## config.mk

```make
export PLATFORM = ihp-sg13g2
export DESIGN_NAME = sequence_transmitter
export DESIGN_NICKNAME = d
export VERILOG_FILES = /design/src/rtl/seq_pkg.sv /design/src/rtl/sequence_transmitter_piso_shifter.sv /design/src/rtl/sequence_transmitter.sv
export SDC_FILE = /design/constraint.sdc
export NUM_CORES = 1
export LEC_CHECK = 0
export ABC_AREA = 1
export BUFFER_PORTS_ARGS = -buffer_cell sg13g2_buf_2
export CORE_AREA = 25 25 88 91
export CTS_BUF_LIST = sg13g2_buf_8
export CTS_CLUSTER_SIZE = 6
export DETAILED_ROUTE_END_ITERATION = 8
export DIE_AREA = 0 0 113 116
export GPL_TIMING_DRIVEN = 0
export PLACE_DENSITY = 0.7
export SETUP_SLACK_MARGIN = 0.02
export SLEW_MARGIN = 20
export SYNTH_ARGS = -nofsm -noshare
export SYNTH_HDL_FRONTEND = slang
export SYNTH_SLANG_ARGS = --single-unit
```

## constraint.sdc

```tcl
create_clock -name clk -period 1.79 [get_ports clk]
set_input_delay 0.179 -clock clk [delete_from_list [all_inputs] [get_ports clk]]
set_output_delay 0.179 -clock clk [all_outputs]
set_load 0.02 [all_outputs]
```

## src/rtl/seq_pkg.sv

```systemverilog
// seq_pkg: shared frame constants and transmitter state encoding.
package seq_pkg;
    typedef enum logic [1:0] {IDLE, PREAMBLE, PAYLOAD, GAP} tx_state_t;
    localparam int SEQ_PATTERN_LEN = 8;
    localparam logic [SEQ_PATTERN_LEN-1:0] SEQ_PATTERN = 8'b0110_1101;
    function automatic int max3(input int a, input int b, input int c);
        int m;
        m = (a > b) ? a : b;
        return (m > c) ? m : c;
    endfunction
endpackage

```

## src/rtl/sequence_transmitter_piso_shifter.sv

```systemverilog
// piso_shifter: parallel-load, MSB-first shift register.
module piso_shifter #(
    parameter int W = 8
) (
    input  logic         clk,
    input  logic         reset,
    input  logic         load,
    input  logic         shift,
    input  logic [W-1:0] d,
    output logic         msb
);
    logic [W-1:0] q;
    assign msb = q[W-1];
    always_ff @(posedge clk) begin
        if (!reset)     q <= '0;
        else if (load)  q <= d;
        else if (shift) q <= q << 1;
    end
endmodule

```

## src/rtl/sequence_transmitter.sv

```systemverilog
// sequence_transmitter: sends preamble then MSB-first payload, followed by an idle gap.
// Outputs are registered one cycle ahead, so each edge loads the bit for the coming cycle.
module sequence_transmitter import seq_pkg::*; #(
    parameter int                     PATTERN_LEN = SEQ_PATTERN_LEN,
    parameter logic [PATTERN_LEN-1:0] PATTERN     = PATTERN_LEN'(SEQ_PATTERN),
    parameter int                     DATA_W      = 8,
    parameter int                     GAP_CYCLES  = 2
) (
    input  logic              clk,
    input  logic              reset,
    input  logic              start,
    input  logic [DATA_W-1:0] data_in,
    output logic              ready,
    output logic              out_bit,
    output logic              out_valid,
    output logic              busy,
    output logic              done
);
    localparam int CW = $clog2(max3(PATTERN_LEN, DATA_W, GAP_CYCLES) + 1);
    tx_state_t state;
    logic [CW-1:0] cnt, cnt_inc;
    logic [PATTERN_LEN-1:0] pat_nxt;
    logic msb, load, shift, pre_last, pay_last, gap_last;
    assign load     = ready && start;
    assign cnt_inc  = cnt + 1'b1;
    assign pat_nxt  = PATTERN << cnt_inc;
    assign pre_last = cnt == CW'(PATTERN_LEN - 1);
    assign pay_last = cnt == CW'(DATA_W - 1);
    assign gap_last = cnt == CW'(GAP_CYCLES - 1);
    // Shift whenever the register MSB is consumed into out_bit.
    assign shift    = (state == PREAMBLE && pre_last) || (state == PAYLOAD && !pay_last);
    piso_shifter #(.W(DATA_W)) u_shift (
        .clk(clk), .reset(reset), .load(load), .shift(shift), .d(data_in), .msb(msb)
    );
    always_ff @(posedge clk) begin
        if (!reset) begin
            state     <= IDLE;
            cnt       <= '0;
            ready     <= 1'b1;
            busy      <= 1'b0;
            out_valid <= 1'b0;
            out_bit   <= 1'b0;
            done      <= 1'b0;
        end else begin
            done <= 1'b0;
            case (state)
                IDLE: if (start) begin
                    state     <= PREAMBLE;
                    cnt       <= '0;
                    ready     <= 1'b0;
                    busy      <= 1'b1;
                    out_valid <= 1'b1;
                    out_bit   <= PATTERN[PATTERN_LEN-1];
                end
                PREAMBLE: begin
                    cnt     <= pre_last ? '0 : cnt_inc;
                    out_bit <= pre_last ? msb : pat_nxt[PATTERN_LEN-1];
                    state   <= pre_last ? PAYLOAD : PREAMBLE;
                end
                PAYLOAD: if (pay_last) begin
                    done      <= 1'b1;
                    out_valid <= 1'b0;
                    out_bit   <= 1'b0;
                    cnt       <= '0;
                    state     <= (GAP_CYCLES == 0) ? IDLE : GAP;
                    ready     <= GAP_CYCLES == 0;
                    busy      <= GAP_CYCLES != 0;
                end else begin
                    cnt     <= cnt_inc;
                    out_bit <= msb;
                end
                GAP: begin
                    cnt   <= gap_last ? '0 : cnt_inc;
                    state <= gap_last ? IDLE : GAP;
                    ready <= gap_last;
                    busy  <= !gap_last;
                end
                default: state <= IDLE;
            endcase
        end
    end
endmodule

```

* Word-level counts from Yosys, hierarchy flattened
Cells that the tools add are included.
Storage, ports and cells: logic and storage cells 56, output and inout bits 5, bits in registers 19
Cells by class: reductions and logical operators 17, add/sub/neg operators 1, equality and inequality tests 7, multiplexer cells 22, shift operators 1
Operators by type and width (count):
- $mux 8 | 2
- $mux 4 | 3
- $pmux 4 s3 | 1
- $pmux 1 s3 | 3
- $mux 2 | 4
- $pmux 2 s4 | 1
- $shl 7x4->8 const A | 1
- $mux 1 | 7
- $reduce_and 2->1 | 3
- $reduce_and 3->1 | 2
- $reduce_bool 3->1 | 2
- $add 4x1->4 const B | 1
- $eq 2x2->1 const B | 2
- $eq 4x1->1 const B | 1
- $eq 4x3->1 const B | 1
- $ne 2x2->1 const B | 2
- $reduce_bool 2->1 | 2
- $logic_and 1x1->1 | 3
- $eq 2x1->1 const B | 1
- $logic_not 1->1 | 2
- $logic_not 2->1 | 1
- $pmux 1 s2 | 1
- $reduce_or 2->1 | 1
- $logic_or 1x1->1 | 1

* Depth between registers and ports, before layout
Gate-level depths: netlist (run 1).
depth in word-level cells 6, gate-level depth with buffers 9

* Hierarchy
A second synthesis (run 1) with hierarchy kept.
Unflattened totals: cells, all modules 131, area, all modules 1886.9 sq um
By module, submodules not included:
- sequence_transmitter | times used 1, area an instance 1063.2 sq um, cells each 74
- piso_shifter | times used 1, area an instance 823.7 sq um, cells each 57

* Least setup slack after synthesis (run 1)
No wires, ideal clock.
kind reg-to-reg, start point register cnt[0], end point register u_shift.q[5], setup slack 773 ps, period minus slack after synthesis 1017 ps, data required time 1671 ps, buffers on the path 1, arrival time 898 ps, cell stages (with the launch flop) 9, cell sequence dfrbpq_1 -> nand2_2 -> nor2b_2 -> nand2_2 -> nand2_2 -> nand3_1 -> buf_4 -> nor2_1 -> nor2_2
On the way: word-level cells in the longest chain between the ends 5, elaborated cells between the ends (all ways) 6, those cells by class 1 x eq/ne; 5 x reduce/logical
RTL lines:
- from (decl) | line sequence_transmitter.sv:21 | logic [CW-1:0] cnt, cnt_inc;
- from (signal assigned) | line sequence_transmitter.sv:56 | cnt <= pre_last ? '0 : cnt_inc;
- from (signal assigned) | line sequence_transmitter.sv:69 | cnt <= cnt_inc;
- from (signal assigned) | line sequence_transmitter.sv:73 | cnt <= gap_last ? '0 : cnt_inc;
- $eq 4x3->1 (*) | line sequence_transmitter.sv:27, sequence_transmitter.sv:28
- $logic_not 1->1 | line sequence_transmitter.sv:31 | assign shift = (state == PREAMBLE && pre_last) || (state == PAYLOAD && !pay_last);
- $logic_and 1x1->1 | line sequence_transmitter.sv:31
- $logic_or 1x1->1 (*) | line sequence_transmitter.sv:31
- $reduce_bool 2->1 (no source line) (*)
- to (signal assigned) | line sequence_transmitter_piso_shifter.sv:17 | else if (shift) q <= q << 1;
- to (decl) | line sequence_transmitter_piso_shifter.sv:12 | logic [W-1:0] q;
Mark *: on every way between the ends. The rest lies on a longest branch, timed or not. A chain may end at the register's enable or synchronous reset.

* Worst setup path in the final report (run 1)
Same ends and word-level chain as after synthesis.

==> results of run 1 <==
## cells in the mapped netlist, drive strengths merged
cell,instances,area share [%]
nand2,33,14
nor2b,8,4.0
xor2,1,0.77
and2,1,0.48
a21oi,15,7.2
nor4,1,0.58
nand4,3,1.7
nand3b,2,1.3
o21ai,4,1.9
nor2,23,9.4
dfrbpq,19,49
and4,1,0.77
buf,3,1.6
inv,9,2.6
xnor2,1,0.77
nand3,6,2.9
tiehi,1,0.38
## stage by stage
stage | cell area [sq um] | instances | setup WS (ps) | utilization [%]
after detailed placement | 2180 | 167 | 456 | 54.4
after CTS | 2300 | 173 | 445 | 57.5
after global placement | 2160 | 164 | 619 | 53.8
after floorplan | 2020 | 149 | 773 | -
final | 2300 | 173 | 440 | 57.5
after global routing | 2300 | 173 | 292 | 57.5
## cell type report
cell class	count	share of cell area, %
flip-flops and latches	19	40.4
multi-input cells	99	38.0
repair buffers	18	6.85
tie cells	19	5.98
clock buffers	5	5.12
inverters	9	2.13
plain buffers	3	1.34
clock inverters	1	0.236
## registers in the layout (all words and copies together) (netlist names)
name       flops
ready          1
out_valid      1
cnt            4
done           1
busy           1
u_shift.q      8
state          2
out_bit        1
## how the worst min path moves through the flow
stage,from,to,slack [ps],cells past startpoint
after CTS,reset,out_bit,210,3
final,reset,out_bit,220,3
after global routing,reset,state[1],220,2
after floorplan,reset,out_bit,270,2
after global placement,busy,busy,290,2
after detailed placement,out_valid,out_valid,300,2
## metal layers
metal   up-vias  track usage (%)  wire length, um
Metal1      512                -                -
Metal2      380             9.88             1760
Metal3       20             5.94             1420
Metal4        0                0               85
Metal5        -                0                0
## worst register-to-register path: stages, from the launching register on
cell	delay (ps)
dfrbpq_1	240
nand2_2	80
nor2b_2	90
nand2_2	90
nand2_2	80
nand3_1	190
buf_4	140
buf_1	150
nor2_1	110
nor2_2	50
## power by group
part / total, mW / switching [mW] / internal, mW
registers: 0.615 / 0.0110 / 0.604
clock network: 0.318 / 0.111 / 0.207
logic: 0.0931 / 0.0548 / 0.0383
## kinds of logic (layout without fill, tap and decap cells)
| kind of cell | after synthesis | in the layout | synth area share, % |
|---|---|---|---|
| other cells | 1 | 19 | 0.384 |
| buf+inv | 12 | 36 | 4.22 |
| xor+xnor | 2 | 2 | 1.53 |
| compound gates | 19 | 19 | 9.11 |
| simple gates | 78 | 78 | 35.6 |
| flops | 19 | 19 | 49.2 |
==> impl_metrics.py, run 1 <==
metrics = {
    "drt": {
        "drt-total-wl_mm": 3.26,
        "drt-pass1-iter-count": 4,
        "wl_per_cell_um": 18.9,
        "via_count": 912,
        "ant_nets": 0,
        "vias_per_cell": 5.27,
        "drtIter0Drc": 69,
        "drcViolationCount": 0,
    },
    "global_routing": {
        "grt_pass1_vias": 911,
        "grt_max_degree": 9,
        "grt.overflow.total": 0,
        "antenna_found_initial": 0,
        "grt_usage_pct": 3.86,
        "grt_pass1_wl_mm": 5.48,
    },
    "cts": {
        "h-tree-depth": 2,
        "cts_tree": "built",
        "clk_latency_ps": 140,
        "cts_sinks": 19,
        "cts_setup_buffers": 0,
        "clk_root_buffer_cell": "buf_8",
        "cts-buffers-inserted": 5,
        "hold_buffers": 0,
        "cts.clk_slew.worst_paths_ps": 30,
        "cts.path.max_buffers": 2,
        "cts_resized": 0,
    },
    "floorplanning": {
        "start_util_pct": 47.2,
        "coreArea_sq_um": 4010,
        "n_tap_cell": 0,
        "die_x_um": 113,
        "num_rows": 17,
        "die_y_um": 116,
        "io_pins": 16,
        "dieArea_sq_um": 13100,
    },
    "power_and_ir_drop": {
        "powerDensity_nw_per_um2": 445,
        "ir_worst_vdd_v": 0.00423,
        "p_leak_nw": 116,
        "p_total_mw": 1.03,
    },
    "timing": {
        "period_minus_slack_ps": 1350,
        "drv_fanout": 0,
        "slew_viol_final": 0,
        "tns_ps": 0,
        "setup_violations": 0,
        "clock.fmax_ghz": 0.741,
        "fin_crit_sh_pct": 75.4,
        "timing.hold.ws_ps": 221,
        "rsz0062_at_grt": "false",
        "hold_viol": 0,
        "timing.slew.headroom_pct": 91.0,
        "fin_skew_ps": 3.48,
        "worst_pin_slew_ps": 227,
    },
    "finish": {
        "layout_common_cells": "nand2_1 (24), nor2_1 (20), dfrbpq_1 (19), tiehi (19), buf_2 (16)",
        "layout-drive-gt1-share_pct": 20.2,
        "nFillCells": 233,
        "multi_input_area_sq_um": 875,
        "layout.cells.most_common": "nand2_1",
        "seqCellArea_sq_um": 931,
        "antennaDiodeCount": 0,
        "area_growth_pct": 21.8,
        "nNetsFinal": 185,
    },
    "critical_path": {
        "rr_worst_depth": 9,
        "critPathMaxFanout": 8,
        "cpMaxStageDelayCell": "dfrbpq_1",
        "cp_data_arrival_time_ps": 1370,
        "crit_top_cell": "nand2_2",
        "reg2reg_to": "u_shift.q[5]",
        "crit_type": "flop to flop",
        "crit_end": "u_shift.q[5]",
        "cp_num_buf_inv": 2,
        "crit_chain": "nand2_2 > nor2b_2 > nand2_2 > nand2_2 > nand3_1 > buf_4 > buf_1 > nor2_1 > nor2_2",
        "crit_path_start_kind": "flop",
        "setup.worst_path.end_class": "flop",
        "critPathMaxStageDelay_ps": 240,
        "reg2reg_slack_ps": 440,
        "startpoint": "cnt[0]",
        "crit_required_ps": 1810,
        "crit_family": "simple AND/OR/NAND/NOR gates",
        "r2r_start": "cnt[0]",
        "cp.depth": 9,
    },
    "synthesis": {
        "synth_cell_types": 22,
        "synth-seq-cells": 19,
        "syn_area_sq_um": 1890,
        "synth_warnings": 1,
        "synthCells": 131,
        "synth_area_per_cell_sq_um": 14.4,
        "synth-seq-area-share_pct": 49.2,
    },
    "run_status": {
        "status": "complete, no violations",
    },
    "placement": {
        "place_hpwl_mm": 2.66,
        "io_buffers": 15,
        "place_congestion": 0.486,
    },
    "run": {
        "cap_violations": 0,
    },
    "hold_path": {
        "worstHoldPathType": "primary input to flop",
    },
}
(Power assumes the default switching activity.)
==> inputs of run 2 (changes only) <==
--- a/config.mk
+++ b/config.mk
@@ -5,7 +5,7 @@
 export SDC_FILE = /design/constraint.sdc
 export NUM_CORES = 1
 export LEC_CHECK = 0
-export ABC_AREA = 1
+export ABC_AREA = 0
 export BUFFER_PORTS_ARGS = -buffer_cell sg13g2_buf_2
 export CORE_AREA = 25 25 88 91
 export CTS_BUF_LIST = sg13g2_buf_8
@@ -13,7 +13,7 @@
 export DETAILED_ROUTE_END_ITERATION = 8
 export DIE_AREA = 0 0 113 116
 export GPL_TIMING_DRIVEN = 0
-export PLACE_DENSITY = 0.7
+export PLACE_DENSITY = 0.76
 export SETUP_SLACK_MARGIN = 0.02
 export SLEW_MARGIN = 20
 export SYNTH_ARGS = -nofsm -noshare
==> constraint.sdc (replaced) <==
create_clock -name clk -period 1.1 [get_ports clk]
set_input_delay 0.11 -clock clk [delete_from_list [all_inputs] [get_ports clk]]
set_output_delay 0.11 -clock clk [all_outputs]
set_load 0.02 [all_outputs]
==> run 2 against run 1 <==
Effect of this change: design area is 12% higher; count of clock-buffer cells in the layout stayed put; clock skew is 1.5 ps lower; hold slack worse by 59 ps; clock power is 62% higher; critical path depth is 2 lower; global-route usage is 0.31 points higher; register-to-register slack worse by 390 ps; critical endpoint is now u_shift.q[1]; largest power group unchanged; highest routed layer unchanged.
==> impl_metrics.py, run 2 <==
metrics = {
    "run_status": {
        "status": "complete, no violations",
    },
    "finish": {
        "largest_reg_flops": 8,
        "top_regs": "u_shift.q (8), cnt (4), state (2)",
        "largest-register": "u_shift.q",
        "layout_common_cells": "tiehi (19), buf_2 (18), o21ai_1 (17)",
        "area_growth_pct": 30.0,
        "layout.cells.most_common": "tiehi",
        "nNetsFinal": 190,
        "antennaDiodeCount": 0,
        "postLayoutCellArea_sq_um": 2590,
        "layout-drive-gt1-share_pct": 27.0,
    },
    "critical_path": {
        "reg2reg_slack_ps": 50,
        "rr_worst_depth": 7,
        "crit_type": "flop to flop",
        "setup.worst_path.end_class": "flop",
        "crit_chain": "buf_8 > and3_1 > buf_8 > nand4_1 > buf_4 > a221oi_1 > nor3_1",
        "crit_required_ps": 1120,
        "reg2reg_to": "u_shift.q[1]",
        "critPathMaxStageDelay_ps": 190,
        "r2r_start": "cnt[0]",
        "crit_path_start_kind": "flop",
        "cpMaxStageDelayCell": "dfrbpq_2",
        "crit_top_cell": "buf_8",
        "critPathMaxFanout": 6,
        "cp_data_arrival_time_ps": 1070,
    },
    "floorplanning": {
        "coreArea_sq_um": 4010,
        "dieArea_sq_um": 13100,
        "n_tap_cell": 0,
        "io_pins": 16,
        "die_y_um": 116,
        "die_x_um": 113,
        "start_util_pct": 49.7,
        "num_rows": 17,
    },
    "global_routing": {
        "grt.metal2_usage_pct": 10.9,
        "grt_busiest_layer": "Metal2",
        "grt_pass1_vias": 1037,
        "gr-usage-metal3_pct": 6.10,
        "antenna_found_initial": 0,
        "grt_pass1_wl_mm": 6.00,
        "metal4_usage_pct": 0.105,
        "grt.overflow.total": 0,
        "grt_usage_pct": 4.16,
        "grt_max_degree": 9,
    },
    "cts": {
        "cts_tree": "built",
        "cts-buffers-inserted": 5,
        "h-tree-depth": 2,
        "hold_buffers": 0,
        "cts.clk_slew.worst_paths_ps": 20,
        "cts_sinks": 19,
        "clk_root_buffer_cell": "buf_8",
        "clk_latency_ps": 140,
        "cts.path.max_buffers": 2,
    },
    "placement": {
        "place_hpwl_mm": 2.77,
        "io_buffers": 15,
        "place_congestion": 0.489,
        "place_area_sq_um": 2300,
    },
    "synthesis": {
        "synth_area_per_cell_sq_um": 15.8,
        "synth_cell_types": 25,
        "synthTopCellsByCount": "dfrbpq_1 (19), o21ai_1 (17), a21oi_1 (15), nor3_1 (14), nand2b_1 (8)",
        "yosysMostFrequentCell": "dfrbpq_1",
        "synth-seq-area-share_pct": 46.7,
        "synth_area_leaders": "dfrbpq_1 (47%), o21ai_1 (7.7%), a21oi_1 (6.8%)",
        "ys.flop_type": "dfrbpq_1",
        "yosysTopAreaCellShare_pct": 46.7,
        "yosysTopAreaCell": "dfrbpq_1",
        "synth_warnings": 1,
        "synthCells": 126,
        "syn_area_sq_um": 1990,
        "synth-seq-cells": 19,
    },
    "timing": {
        "hold_viol": 0,
        "period_minus_slack_ps": 1050,
        "worst_pin_slew_ps": 215,
        "rsz0062_at_grt": "true",
        "timing.slew.headroom_pct": 91.4,
        "clock.fmax_ghz": 0.952,
        "fin_crit_sh_pct": 95.5,
        "tns_ps": 0,
        "drv_fanout": 0,
        "fin_skew_ps": 1.98,
        "setup_violations": 0,
        "slew_viol_final": 0,
    },
    "drt": {
        "vias_per_cell": 5.88,
        "drt-total-wl_mm": 3.88,
        "drcViolationCount": 0,
        "drtIter0Drc": 68,
        "ant_nets": 0,
        "wl_per_cell_um": 21.8,
        "drt-pass1-iter-count": 4,
        "via_count": 1046,
    },
    "power_and_ir_drop": {
        "ir_worst_vdd_v": 0.00602,
        "p_leak_nw": 107,
        "powerDensity_nw_per_um2": 649,
    },
    "run": {
        "cap_violations": 0,
    },
    "hold_path": {
        "holdPathEnd": "busy",
        "hold_path_startpoint": "reset",
        "worstHoldPathType": "primary input to flop",
        "hold_depth": 3,
    },
}
-- run 2: cell count changes after synthesis, sizes merged, moves of 4 or more --
cell,delta
inv,-4
nand2b,+8
nand3,-4
nor3,+15
nor2b,-5
o21ai,+13
nand2,-28
buf,+5
nor2,-17
-- run 2: how the worst max path moves through the flow --
stage / cells past startpoint / endpoint / slack, ps / startpoint
2_1_floorplan: 6 / u_shift.q[1] / 120 / cnt[0]
3_3_place_gp: 6 / u_shift.q[1] / 30 / cnt[0]
3_5_place_dp: 8 / busy / -230 / cnt[0]
4_1_cts: 7 / busy / 30 / cnt[0]
5_1_grt: 7 / u_shift.q[1] / -30 / cnt[0]
6_report: 7 / u_shift.q[1] / 50 / cnt[0]
-- run 2: report_power, final --
| part | switching (mW) | internal (mW) |
|---|---|---|
| combinational | 0.0921 | 0.0716 |
| sequential | 0.0149 | 0.986 |
| clock | 0.178 | 0.337 |
-- run 2: cell families (layout without fill, tap and decap cells) --
group	count (synthesis)	count (layout)	share of synthesized area, %
compound gates	39	39	19.4
buf+inv	13	47	7.83
simple gates	53	53	25.0
xor+xnor	1	1	0.729
other cells	1	19	0.364
flops	19	19	46.7
-- run 2: layout make-up --
class	count	area, sq um
Fill cell	210	1420
Multi-Input combinational cell	93	954
Sequential cell	19	936
Timing Repair Buffer	29	290
Tie cell	19	138
Clock buffer	5	118
Buffer	7	114
Inverter	5	32.7
Clock inverter	1	5.44
-- run 2: timing repair --
item                       CTS  global route
resized for setup           12            13
setup buffers                2             6
setup endpoints to repair   13            13
pin swaps                    3             6
-- run 2: per-layer routing --
metal / wire length [um] / vias up
Metal5: 0 / -
Metal4: 181 / 0
Metal2: 2150 / 464
Metal1: - / 553
Metal3: 1560 / 29
-- run 2: critical path: cells and delay by family, from the launching register on --
| family | cells | cell delay (ps) |
|---|---|---|
| compound gates | 1 | 150 |
| flops | 1 | 190 |
| simple gates | 3 | 320 |
| buf+inv | 3 | 270 |
-- run 2: per-stage QoR --
step	utilization, %	hold slack (ps)	total power [mW]	std cells	setup WS (ps)
floorplan	-	215	1.10	144	123
finish	64.6	163	1.68	178	49.3
global route	64.6	170	1.74	178	-26.3
global placement	56.3	276	1.14	159	34.5
detailed placement	57.4	300	1.15	165	-231
CTS	61.7	155	1.68	172	28.7
==> inputs of run 3 (changes only) <==
--- a/config.mk
+++ b/config.mk
@@ -7,13 +7,13 @@
 export LEC_CHECK = 0
 export ABC_AREA = 0
 export BUFFER_PORTS_ARGS = -buffer_cell sg13g2_buf_2
-export CORE_AREA = 25 25 88 91
+export CORE_MARGIN = 25
+export CORE_UTILIZATION = 47
 export CTS_BUF_LIST = sg13g2_buf_8
 export CTS_CLUSTER_SIZE = 6
 export DETAILED_ROUTE_END_ITERATION = 8
-export DIE_AREA = 0 0 113 116
 export GPL_TIMING_DRIVEN = 0
-export PLACE_DENSITY = 0.76
+export PLACE_DENSITY = 0.68
 export SETUP_SLACK_MARGIN = 0.02
 export SLEW_MARGIN = 20
 export SYNTH_ARGS = -nofsm -noshare
==> constraint.sdc (replaced) <==
create_clock -name clk -period 1 [get_ports clk]
set_input_delay 0.1 -clock clk [delete_from_list [all_inputs] [get_ports clk]]
set_output_delay 0.1 -clock clk [all_outputs]
set_load 0.02 [all_outputs]
==> run 3 against run 2 <==
Effect of this change: count of clock-buffer cells in the layout stayed put; final cell count is 6.7% higher; wire length is 9.0% higher; clock power is 12% higher; power is 12% higher; core utilization is 8.8 points higher; sequential share of layout area is 3.3 points lower; sequential cell count stayed put; maximum frequency is 5.7% higher; die area is 1.1% higher; hold slack worse by 24 ps; sequential power is 10% higher; largest power group unchanged.
==> impl_metrics.py, run 3 (synthesis gave the netlist of run 2 again) <==
metrics = {
    "finish": {
        "largest-register": "u_shift.q",
        "top_regs": "u_shift.q (8), cnt (4), state (2)",
        "area_growth_pct": 43.3,
        "layout_common_cells": "tiehi (19), buf_2 (19), o21ai_1 (17)",
        "nNetsFinal": 202,
        "antennaDiodeCount": 0,
        "final_cells": 190,
        "layout-drive-gt1-share_pct": 33.7,
        "largest_reg_flops": 8,
        "postLayoutCellArea_sq_um": 2850,
    },
    "critical_path": {
        "crit_type": "flop to flop",
        "cp_data_arrival_time_ps": 1010,
        "crit_path_start_kind": "flop",
        "setup.worst_path.end_class": "flop",
        "crit_required_ps": 1010,
        "critPathMaxFanout": 7,
    },
    "timing": {
        "setup_violations": 0,
        "period_minus_slack_ps": 994,
        "clock.fmax_ghz": 1.01,
        "hold_viol": 0,
        "slew_viol_final": 0,
        "timing.slew.headroom_pct": 91.0,
        "drv_fanout": 0,
        "fin_skew_ps": 3.86,
        "fin_crit_sh_pct": 99.4,
        "worst_pin_slew_ps": 226,
        "rsz0062_at_grt": "true",
    },
    "drt": {
        "drt-pass1-iter-count": 4,
        "via_count": 1082,
        "drtIter0Drc": 104,
        "drt-total-wl_mm": 4.23,
        "vias_per_cell": 5.69,
        "drcViolationCount": 0,
        "ant_nets": 0,
        "wl_per_cell_um": 22.3,
    },
    "placement": {
        "place_hpwl_mm": 2.74,
        "io_buffers": 15,
        "place_congestion": 0.467,
        "place_area_sq_um": 2300,
        "dp_cells": 165,
    },
    "global_routing": {
        "grt_usage_pct": 4.38,
        "grt_max_degree": 9,
        "antenna_found_initial": 0,
        "grt_pass1_vias": 1080,
        "grt_pass1_wl_mm": 6.19,
        "grt.overflow.total": 0,
    },
    "floorplanning": {
        "num_rows": 16,
        "die_y_um": 115,
        "io_pins": 16,
        "coreArea_sq_um": 3890,
        "dieArea_sq_um": 13200,
        "die_x_um": 115,
        "start_util_pct": 51.2,
        "n_tap_cell": 0,
    },
    "run": {
        "cap_violations": 0,
    },
    "cts": {
        "cts_sinks": 19,
        "cts.clk_slew.worst_paths_ps": 30,
        "cts_tree": "built",
        "hold_buffers": 0,
        "cts-buffers-inserted": 5,
        "clk_latency_ps": 140,
        "cts.path.max_buffers": 2,
        "clk_root_buffer_cell": "buf_8",
        "h-tree-depth": 2,
    },
    "power_and_ir_drop": {
        "powerDensity_nw_per_um2": 656,
        "ir_worst_vdd_v": 0.00763,
        "p_leak_nw": 88.1,
    },
    "hold_path": {
        "worstHoldPathType": "primary input to flop",
    },
    "run_status": {
        "status": "complete, no violations",
    },
}
==> run 3: cell types whose count changed in the layout (fill, tap and decap cells not counted), sizes merged <==
cell,before,now
buf,41,53
==> run 3: worst paths after layout <==
check | slack [ps] | startpoint | cells after the start | endpoint
hold reg to reg | 300 | busy | 2 | busy
setup / recovery | 6 | cnt[1] | 7 | u_shift.q[6]
setup reg to reg | 6 | cnt[1] | 7 | u_shift.q[6]
hold / removal | 140 | reset | 3 | busy
==> run 3: worst max-delay path: stages, from the launching register on <==
cell,delay [ps]
dfrbpq_2,190
and3_1,130
buf_8,90
a21o_1,130
buf_8,100
buf_8,70
a21oi_2,60
nor3_2,90
==> run 3: through the flow <==
| stage | hold WS, ps | setup TNS [ps] | worst slack (ps) | power, mW | util [%] |
|---|---|---|---|---|---|
| after detailed placement | 285 | -2880 | -301 | 1.26 | 59.2 |
| after floorplan | 205 | 0 | 23.5 | 1.21 | - |
| after global placement | 280 | -417 | -83.1 | 1.26 | 58.1 |
| final | 139 | 0 | 5.81 | 1.87 | 73.4 |
| after global routing | 144 | -408 | -70.9 | 1.94 | 73.4 |
| after CTS | 145 | -56.4 | -26.1 | 1.86 | 65.8 |
==> run 3: report_power, final <==
group | switching [mW] | internal [mW]
sequential | 0.0168 | 1.09
combinational | 0.107 | 0.0855
clock | 0.208 | 0.371
total | 0.332 | 1.54
==> run 3: metal layers <==
metal	global-route usage [%]	wire (um)	vias to the layer above	share of wire [%]
Metal2	10.5	2260	474	53
Metal3	7.34	1830	31	43
Metal5	0	0	-	0
Metal1	-	-	577	-
Metal4	0	139	0	3.3
==> run 3: final cells by class <==
| cell class | instances | area [sq um] |
|---|---|---|
| clock inverter | 1 | 5.44 |
| multi-input combinational | 93 | 1020 |
| fill | 170 | 1040 |
| clock buffer | 5 | 118 |
| tie | 19 | 138 |
| inverter | 5 | 32.7 |
| timing repair buffer | 41 | 492 |
| buffer | 7 | 114 |
| sequential | 19 | 938 |
==> run 3: repair_timing <==
item                                    4_1_cts  5_1_grt
endpoints found under the setup margin       18       16
resized for setup                            19       32
setup buffers                                 6       16
cloned                                        0        0
pin swaps                                     7       21
